[src/rtl/fetch_unit.sv]
// fetch_unit: instruction-fetch stage plus the IF/ID pipeline register.
//
// Keeps the fetch address and drives a request/ready handshake to the
// instruction memory. It handles hazard-unit stalls with a one-entry skid
// buffer and EX-stage redirects. A redirect that arrives while a request is
// still in flight goes through a SQUASH state: the address is not dropped
// until the memory has answered, and that stale answer is then thrown away.
//
// Ports:
//   CLK, RESET            clock; asynchronous active-high reset
//   IMEM_REQ/ADDR         fetch request to instruction memory
//   IMEM_READY/RDATA      memory completion and instruction word
//   STALL                 hold IF/ID contents
//   BRANCH_TAKEN/TARGET   one-cycle redirect pulse and its target
//   INSTRUCTION, PC,      IF/ID register outputs; invalid slots carry a NOP
//   PC_PLUS4, VALID
module fetch_unit #(
  parameter logic [31:0] RESET_PC  = 32'h0000_0000,
  parameter logic [31:0] NOP_INSTR = 32'h0000_0013
) (
  input  logic        CLK,
  input  logic        RESET,
  output logic        IMEM_REQ,
  output logic [31:0] IMEM_ADDR,
  input  logic        IMEM_READY,
  input  logic [31:0] IMEM_RDATA,
  input  logic        STALL,
  input  logic        BRANCH_TAKEN,
  input  logic [31:0] BRANCH_TARGET,
  output logic [31:0] INSTRUCTION,
  output logic [31:0] PC,
  output logic [31:0] PC_PLUS4,
  output logic        VALID
);

  // REQ: requesting ADDR. SQUASH: requesting ADDR, response to be dropped.
  // HOLD: skid buffer full, no request outstanding.
  typedef enum logic [1:0] {
    ST_REQ    = 2'd0,
    ST_SQUASH = 2'd1,
    ST_HOLD   = 2'd2
  } state_t;

  state_t      state_q, state_d;
  logic [31:0] addr_q, addr_d;
  logic [31:0] pend_tgt_q, pend_tgt_d;
  logic [31:0] skid_instr_q, skid_instr_d;
  logic [31:0] skid_pc_q, skid_pc_d;
  logic [31:0] instr_q, instr_d;
  logic [31:0] pc_q, pc_d;
  logic [31:0] pc_plus4_q, pc_plus4_d;
  logic        valid_q, valid_d;

  logic        handshake;
  logic [31:0] target;
  logic        load;
  logic [31:0] load_instr;
  logic [31:0] load_pc;

  assign IMEM_REQ  = ((state_q == ST_REQ) || (state_q == ST_SQUASH)) && !RESET;
  assign IMEM_ADDR = addr_q;
  assign handshake = IMEM_REQ && IMEM_READY;
  // Targets are always word aligned.
  assign target    = BRANCH_TARGET & ~32'h3;

  always_comb begin
    state_d      = state_q;
    addr_d       = addr_q;
    pend_tgt_d   = pend_tgt_q;
    skid_instr_d = skid_instr_q;
    skid_pc_d    = skid_pc_q;
    load         = 1'b0;
    load_instr   = IMEM_RDATA;
    load_pc      = addr_q;

    case (state_q)
      ST_REQ: begin
        if (BRANCH_TAKEN) begin
          if (handshake) begin
            addr_d = target;
          end else begin
            // The request in flight must still complete; remember the target.
            pend_tgt_d = target;
            state_d    = ST_SQUASH;
          end
        end else if (handshake) begin
          addr_d = addr_q + 32'd4;
          if (STALL) begin
            skid_instr_d = IMEM_RDATA;
            skid_pc_d    = addr_q;
            state_d      = ST_HOLD;
          end else begin
            load = 1'b1;
          end
        end
      end
      ST_SQUASH: begin
        if (handshake) begin
          addr_d  = BRANCH_TAKEN ? target : pend_tgt_q;
          state_d = ST_REQ;
        end else if (BRANCH_TAKEN) begin
          pend_tgt_d = target;
        end
      end
      ST_HOLD: begin
        if (BRANCH_TAKEN) begin
          addr_d  = target;
          state_d = ST_REQ;
        end else if (!STALL) begin
          load       = 1'b1;
          load_instr = skid_instr_q;
          load_pc    = skid_pc_q;
          state_d    = ST_REQ;
        end
      end
      default: state_d = ST_REQ;
    endcase

    // IF/ID update: flush beats stall, stall beats load, else a bubble.
    instr_d    = instr_q;
    pc_d       = pc_q;
    pc_plus4_d = pc_plus4_q;
    valid_d    = valid_q;
    if (BRANCH_TAKEN) begin
      valid_d = 1'b0;
      instr_d = NOP_INSTR;
    end else if (STALL) begin
      valid_d = valid_q;
    end else if (load) begin
      valid_d    = 1'b1;
      instr_d    = load_instr;
      pc_d       = load_pc;
      pc_plus4_d = load_pc + 32'd4;
    end else begin
      valid_d = 1'b0;
      instr_d = NOP_INSTR;
    end
  end

  always_ff @(posedge CLK or posedge RESET) begin
    if (RESET) begin
      state_q      <= ST_REQ;
      addr_q       <= RESET_PC;
      pend_tgt_q   <= 32'h0;
      skid_instr_q <= NOP_INSTR;
      skid_pc_q    <= 32'h0;
      instr_q      <= NOP_INSTR;
      pc_q         <= 32'h0;
      pc_plus4_q   <= 32'h0;
      valid_q      <= 1'b0;
    end else begin
      state_q      <= state_d;
      addr_q       <= addr_d;
      pend_tgt_q   <= pend_tgt_d;
      skid_instr_q <= skid_instr_d;
      skid_pc_q    <= skid_pc_d;
      instr_q      <= instr_d;
      pc_q         <= pc_d;
      pc_plus4_q   <= pc_plus4_d;
      valid_q      <= valid_d;
    end
  end

  assign INSTRUCTION = instr_q;
  assign PC          = pc_q;
  assign PC_PLUS4    = pc_plus4_q;
  assign VALID       = valid_q;

endmodule
[config.mk]
export PLATFORM = asap7
export DESIGN_NAME = fetch_unit
export DESIGN_NICKNAME = d
export VERILOG_FILES = /design/src/rtl/fetch_unit.sv
export SDC_FILE = /design/constraint.sdc
export NUM_CORES = 1
export LEC_CHECK = 0
export ABC_CLOCK_PERIOD_IN_PS = 1620
export BUFFER_PORTS_ARGS = -buffer_cell BUFx2_ASAP7_75t_R
export CAP_MARGIN = 20
export CORE_ASPECT_RATIO = 1.1
export CORE_MARGIN = 1.2
export CORE_UTILIZATION = 50
export CORNER = TC
export DETAILED_ROUTE_END_ITERATION = 10
export MAX_ROUTING_LAYER = M5
export PLACE_DENSITY = 0.8
export SLEW_MARGIN = 10
export SYNTH_ARGS = -nofsm -noshare
export SYNTH_HDL_FRONTEND = slang
export SYNTH_SLANG_ARGS = --single-unit
[constraint.sdc]
# times in ps, capacitances in fF
create_clock -name CLK -period 1620 [get_ports CLK]
set_clock_uncertainty 20 [all_clocks]
set_input_delay 81 -clock CLK [delete_from_list [all_inputs] [get_ports CLK]]
set_output_delay 81 -clock CLK [all_outputs]
set_load 1 [all_outputs]
* Word-level counts from Yosys, hierarchy flattened *
Cells that the tools add are included.
W data, S select, Z words.

operators by class
  add/sub/neg operators = 2
  eq/ne operators = 13
  muxes and demuxes = 35
  bitwise operators = 2
  reductions and logical operators = 12

operator list
  kind                     count
  $mux W32                 17
  $pmux W32 S3             1
  $add A32 B3 Y32 const B  2
  $pmux W32 S2             1
  $mux W2                  7
  $ne A2 B2 Y1 const B     6
  $ne A3 B3 Y1 const B     4
  $reduce_and A4 Y1        2
  $mux W1                  7
  $pmux W2 S3              1
  $reduce_and A3 Y1        2
  $reduce_and A5 Y1        1
  $reduce_bool A3 Y1       1
  $eq A2 B1 Y1 const B     1
  $eq A2 B2 Y1 const B     1
  $logic_and A1 B1 Y1      2
  $logic_not A2 Y1         1
  $ne A2 B1 Y1 const B     1
  $not A1 Y1               2
  $pmux W1 S2              1
  $reduce_bool A2 Y1       1
  $logic_not A1 Y1         1
  $logic_or A1 B1 Y1       1

word-level totals
  register bits = 227
  input port bits = 69
  output and inout bits = 130
  logic and storage cells = 73

* Longest topological paths before layout *
Gate-level depths: netlist of run 1.

  depth after elaboration = 10
  gate-level depth with buffers = 10
  depth with buffers taken out = 7

* Worst setup path before layout of run 1 *
No wires, ideal clock.

  path type = in2reg
  start = in RESET
  end = reg skid_pc_q[27]
  library setup time = 18.8 ps
  data arrival time = 1047.2 ps
  data required time = 1581.2 ps
  path slack = 534.0 ps
  cell stages on the path = 7
  buffers on the path = 2
  cell sequence = INVx1 -> AND3x1 -> NAND3x1 -> BUFx2 -> BUFx2 -> NAND2x1 -> OA21x2

on the way
  cells in the longest elaborated chain, start to end = 4

ends and longest elaborated chain
  element                             RTL line  RTL
  from (decl)                         22        input logic RESET,
  $logic_not A1 Y1 (no source line)   n/a
  $logic_and A1 B1 Y1                 60        assign IMEM_REQ = ((state_q == ST_REQ) || (state_q == ST_SQUASH)) && !RESET;
  $logic_and A1 B1 Y1                 62        assign handshake = IMEM_REQ && IMEM_READY;
  $reduce_and A3 Y1 (no source line)  n/a
  to (signal assigned)                156       skid_pc_q <= skid_pc_d;
  to (decl)                           48        logic [31:0] skid_pc_q, skid_pc_d;

No other way between the ends.
A chain may end at the register's enable or synchronous reset.

* Final worst setup path of run 1 *
  start = reg state_q[1]
  end = reg pc_plus4_q[18] (netlist: PC_PLUS4[18])

on the way
  cells in the longest elaborated chain, start to end = 8
  elaborated cells on any way between the ends = 12
  those cells by class = add/sub (1); eq/ne (2); mux (4); reduce/logical (5)

ends and longest elaborated chain
  element                                                                  RTL line  RTL
  from (decl)                                                              44        state_t state_q, state_d;
  from (signal assigned)                                                   152       state_q <= state_d;
  parallel branches: the longest is 8 deep, another holds $add A32 B3 Y32  n/a
  to (signal assigned)                                                     159       pc_plus4_q <= pc_plus4_d;
  to (decl)                                                                51        logic [31:0] pc_plus4_q, pc_plus4_d;

Parallel ways; which one is timed is not known.

==> flow_summary.toml, run 1 <==
[layout]
syn_to_final_growth_pct = 21.09
final_area_um2 = 224.9
final_cell_mix = "BUFx2 (329), DFFASRHQNx1 (225), TIEHIx1 (225)"
final_common_cell = "BUFx2"
drive_above_1_share_pct = 36.81
fin_nets = 1882
n_antenna_cell = 0
n_fill_cell = 1886

[clock_network]
clk_path_buf_depth = 3
clock_sinks = 225
insertion_delay_ps = 103
cts.htree.levels = 1
cts_made_buffers = 28
cts.clk_slew.worst_paths_ps = 16
cts_tree = "built"
cts_setup_buffers = 0
clockRootBuffer = "BUFx4"

[floorplan]
die-area_um2 = 469.8
die_x_um = 20.78
die_y_um = 22.61
ios = 199
start_util_pct = 50.77
coreArea_um2 = 365.8
rows = 74

[global_routing]
grt_util_all_layers_pct = 14.18
globalRouteOverflowTotal = 0
grt_pass1_wl_um = 6707
grt_max_degree = 115
grt_pass1_vias = 12510

[place]
port_buffers = 196
gp_congestion = 0.6306
pre_cts_ws_ps = 1044
dp_hpwl_um = 2974
detailed_place.area_um2 = 208.4

[sta]
rsz0062_at_grt = "no"
setup_viol = 0
tightest_slew_ps = 248.6
fin_crit_sh_pct = 35.04
setup_tns_ps = 0
timing.fmax_mhz = 1762
maxSlewHeadroom_pct = 22.31
fin_ws_ps = 1052
final_max_slew_viol_count = 0
fin_crit_ps = 567.6
finalHoldViolations = 0

[worst_setup_path]
worst_r2r_endpoint = "PC_PLUS4[18]$_DFFE_PP0P_"
reg2reg_from = "state_q[1]$_DFFE_PP0P_"
critPathRequiredTime_ps = 1680
startpoint = "state_q[1]$_DFFE_PP0P_"
r2r_setup_slack_ps = 1052
crit_fanout = 81
reg2reg_depth = 9
critPathKind = "flip-flop to flip-flop"
critPathLaunchType = "flip-flop"
cp.arrival_ps = 628
critPathCapture = "PC_PLUS4[18]$_DFFE_PP0P_"
end_kind = "flip-flop"

[synthesis]
ys.flop_type = "DFFASRHQNx1"
synth_area_um2 = 185.7
ys_async_sr_fraction_pct = 100.0
syn_inst = 1321
yosys_warnings = 1
ys_seq_area_share_pct = 45.93
avgSynthCellArea_um2 = 0.1406
ys_types = 34
synth-seq-cells = 225

[job]
cap_violations = 0

[routing]
finalWirelength_um = 4323
routedLengthm2_um = 1625
wl_m3_um = 2059
drtIter0Drc = 229
dr.pass1.iters = 6
wl_per_cell_um = 2.184
vias = 14190
post-route-drc-count = 0
ant_nets = 0
avgViaCountPerCell = 7.172
m4WireLength_um = 494
highest_layer = "M5"

[outcome]
status = "completed"

[pwr]
vdd_drop_max_uv = 771.8
powerDensity_mw_per_mm2 = 2360
p_leak_nw = 155.9

[worst_hold_path]
hold_depth = 4
hp-class = "primary input to flip-flop"
## final cells by class
cell class	count	area [um2]	area share [%]
Inverter	154	6.780	3.015
Multi-Input combinational cell	844	86.49	38.46
Clock inverter	2	0.1895	0.08429
Clock buffer	46	6.896	3.067
Sequential cell	225	85.29	37.93
Timing Repair Buffer	335	25.06	11.15
Tap cell	148	4.316	1.919
Tie cell	225	9.842	4.377
## worst max-delay path, stage by stage, from the launching register on
cell	delay [ps]
DFFASRHQNx1	54
BUFx3	50
INVx1	24
BUFx3	55
AO21x1	55
NAND3x1	40
BUFx3	97
OR2x2	57
OR2x2	20
OA211x2	25
## per-stage QoR
step	utilization (%)	hold WS [ps]	std cells	power [mW]
6_report	61.48	8.945	1979	0.5307
5_1_grt	61.48	1.898	1979	0.5477
4_1_cts	61.20	0.2759	1970	0.5304
3_5_place_dp	56.97	37.71	1807	0.3891
3_3_place_gp	56.97	36.61	1807	0.3866
2_1_floorplan	-	34.75	1545	0.3481
## cells by family after synthesis
kind of cell    count (synthesis)  synth area share [%]
other cells                     1               0.02355
compound gates                404                 23.73
simple gates                  402                 19.57
flops                         225                 45.93
xor+xnor                       38                 3.282
buf+inv                       251                 7.474
## synth_stat cells, types with 9 or more instances
library cell	number	share of area (%)
OA21x2	126	6.9
AND3x1	20	0.94
OR3x1	27	1.3
AO21x1	127	6.0
AND2x2	48	2.3
INVx1	154	3.6
OR5x1	10	0.63
DFFASRHQNx1	225	46
NOR2x1	52	2.4
OR4x1	19	1.0
XNOR2x2	30	2.6
AOI21x1	12	0.75
OAI21x1	30	1.9
OR2x2	27	1.3
OA211x2	38	2.4
AND4x1	9	0.49
BUFx2	96	3.8
NAND2x1	180	8.5
AO32x1	31	1.9
## routing by layer
layer  track usage (%)  vias up
M7                   -        -
M6                   -        0
M5               2.484        0
M4               2.281      139
M3               21.30     1062
M2               27.35     7795
M1                   -     5197
## how the worst min path moves through the flow
stage	start	end	slack, ps
after floorplan	PC[2]$_DFFE_PP0P_	PC[2]$_DFFE_PP0P_	35
after global placement	PC[2]$_DFFE_PP0P_	PC[2]$_DFFE_PP0P_	37
after detailed placement	INSTRUCTION[0]$_DFFE_PP1P_	INSTRUCTION[0]$_DFFE_PP1P_	38
after CTS	IMEM_RDATA[16]	skid_instr_q[16]$_DFFE_PP0P_	0.3
after global routing	BRANCH_TARGET[2]	pend_tgt_q[2]$_DFFE_PP0P_	2
final	BRANCH_TARGET[2]	pend_tgt_q[2]$_DFFE_PP0P_	9
## registers in the layout, summed over array words and instances (netlist names)
name / count
PC_PLUS4: 30
pend_tgt_q: 32
VALID: 1
INSTRUCTION: 32
skid_instr_q: 32
PC: 32
skid_pc_q: 32
IMEM_ADDR: 32
state_q: 2
## power breakdown
part           internal, mW  switching [mW]  leakage [nW]
Clock                0.0797          0.0588          9.35
Combinational        0.0907          0.0789           107
Sequential            0.191          0.0312          39.7
## repair_timing
action,in CTS,in global routing
hold buffers,115,8
endpoints found under the hold margin,137,8
gates resized for setup,0,0
No activity file was read; power rests on OpenSTA's default activity.
==> inputs of run 2 (changes only) <==
Settings changed: ABC_CLOCK_PERIOD_IN_PS 1620 to 570.
Clock period 1620 ps to 570 ps, I/O delays scaled along.
==> flow_summary.toml, run 2 (same netlist as run 1, synthesis figures left out) <==
[outcome]
status = "completed"

[worst_setup_path]
path_delay_family = "simple AND/OR/NAND/NOR gates"
critPathRequiredTime_ps = 638
critPathLaunchType = "flip-flop"
cp_common_cell = "OR4x1"
cp_slowest_stage_delay_ps = 86
cp_num_buf_inv = 1
cp.arrival_ps = 547
crit_chain = "OR5x1 > OR4x1 > OR4x1 > OR4x1 > OR4x1 > OA211x2 > OAI22x1 > BUFx2"
cp_slowest_cell = "DFFASRHQNx1"
end_kind = "flip-flop"
crit_fanout = 7
critPathKind = "flip-flop to flip-flop"

[place]
pre_cts_ws_ps = 110.7
detailed_place.area_um2 = 209.4
place_inst = 1815
port_buffers = 196
dp_hpwl_um = 3067
gp_congestion = 0.6402

[routing]
vias = 15230
m4WireLength_um = 582
drtIter0Drc = 296
dr.pass1.iters = 6
routedLengthm2_um = 1624
ant_nets = 0
post-route-drc-count = 0
avgViaCountPerCell = 6.930
wl_m3_um = 2325
finalWirelength_um = 4666
wl_per_cell_um = 2.123

[layout]
fin_nets = 2101
drive_above_1_share_pct = 43.56
ff_latch_area_um2 = 85.29
n_fill_cell = 1817
multi_input_area_um2 = 86.49
fin_util_pct = 66.03
final_area_um2 = 241.5
n_antenna_cell = 0
layout.cells.non_filler = 2198
syn_to_final_growth_pct = 30.05
final_cell_mix = "BUFx2 (540), DFFASRHQNx1 (225), TIEHIx1 (225)"
final_common_cell = "BUFx2"

[clock_network]
clockRootBuffer = "BUFx4"
insertion_delay_ps = 105
cts.clk_slew.worst_paths_ps = 16
clk_path_buf_depth = 3
cts_tree = "built"
cts.htree.levels = 1
cts_made_buffers = 27
clock_sinks = 225

[sta]
final_max_slew_viol_count = 0
fin_crit_sh_pct = 84.07
fin_ws_ps = 90.79
setup_viol = 0
maxSlewHeadroom_pct = 22.64
tightest_slew_ps = 247.5
whs_ps = 5.311
finalHoldViolations = 0
fin_crit_ps = 479.2
rsz0062_at_grt = "no"
setup_tns_ps = 0
timing.fmax_mhz = 2087

[global_routing]
grt_pass1_wl_um = 7325
grt_util_all_layers_pct = 15.43
globalRouteOverflowTotal = 0
grt_max_degree = 129
grt_pass1_vias = 13950

[floorplan]
start_util_pct = 50.77
die-area_um2 = 469.8
ios = 199
die_x_um = 20.78
die_y_um = 22.61
rows = 74
coreArea_um2 = 365.8

[pwr]
fin_total_pwr_mw = 1.555
p_leak_nw = 173.9
powerDensity_mw_per_mm2 = 6439
vdd_drop_max_uv = 2028

[worst_hold_path]
hp-class = "primary input to flip-flop"

[job]
cap_violations = 0
==> run 2: cell count changes in the layout (fill, tap and decap cells not counted), sizes merged <==
cell / before / now
BUF: 381 / 599
INV: 156 / 157
==> run 2: layer usage <==
| metal | vias up | GRT usage, % | share of wire (%) |
|---|---|---|---|
| M1 | 5635 | - | - |
| M2 | 8197 | 28.10 | 35 |
| M3 | 1245 | 24.74 | 50 |
| M4 | 156 | 2.619 | 12 |
| M5 | 0 | 2.304 | 2.9 |
| M6 | 0 | - | 0 |
| M7 | - | - | 0 |
==> run 2: worst paths after layout <==
check | start | cells past startpoint | slack, ps | end
max | IMEM_ADDR[4]$_DFFE_PP0P_ | 8 | 91 | IMEM_ADDR[31]$_DFFE_PP0P_
min | BRANCH_TARGET[29] | 7 | 5 | pend_tgt_q[29]$_DFFE_PP0P_
min reg2reg | PC[22]$_DFFE_PP0P_ | 1 | 38 | PC[22]$_DFFE_PP0P_
max in group asynchronous | RESET | 8 | 352 | INSTRUCTION[1]$_DFFE_PP1P_
min in group asynchronous | RESET | 8 | 18 | pend_tgt_q[0]$_DFFE_PP0P_
max reg2reg | IMEM_ADDR[4]$_DFFE_PP0P_ | 8 | 91 | IMEM_ADDR[31]$_DFFE_PP0P_
==> run 2: report_power, final <==
group | internal, mW | total (mW) | leakage [nW] | switching (mW)
registers | 0.544 | 0.633 | 39.7 | 0.0896
clock network | 0.218 | 0.389 | 9.10 | 0.171
logic | 0.292 | 0.533 | 125 | 0.240
total | 1.05 | 1.56 | 174 | 0.501
==> run 2: what timing repair did <==
action / CTS / global route
hold buffers: 331 / 3
gates resized for setup: 0 / 0
endpoints found under the hold margin: 200 / 6
setup buffers: 0 / 0
==> run 2: cell type report <==
type                       instances  area share (%)
timing repair buffer             555           17.34
tap                              148           1.787
tie                              225           4.075
multi-input combinational        844           35.81
clock inverter                     3          0.1268
inverter                         154           2.819
sequential                       225           35.32
clock buffer                      44           2.723
==> run 2: worst reg2reg max path: stages, from the launching register on <==
cell and delay, ps:
DFFASRHQNx1 86, OR5x1 68, OR4x1 63, OR4x1 61, OR4x1 52, OR4x1 40, OA211x2 39, OAI22x1 13
BUFx2 24
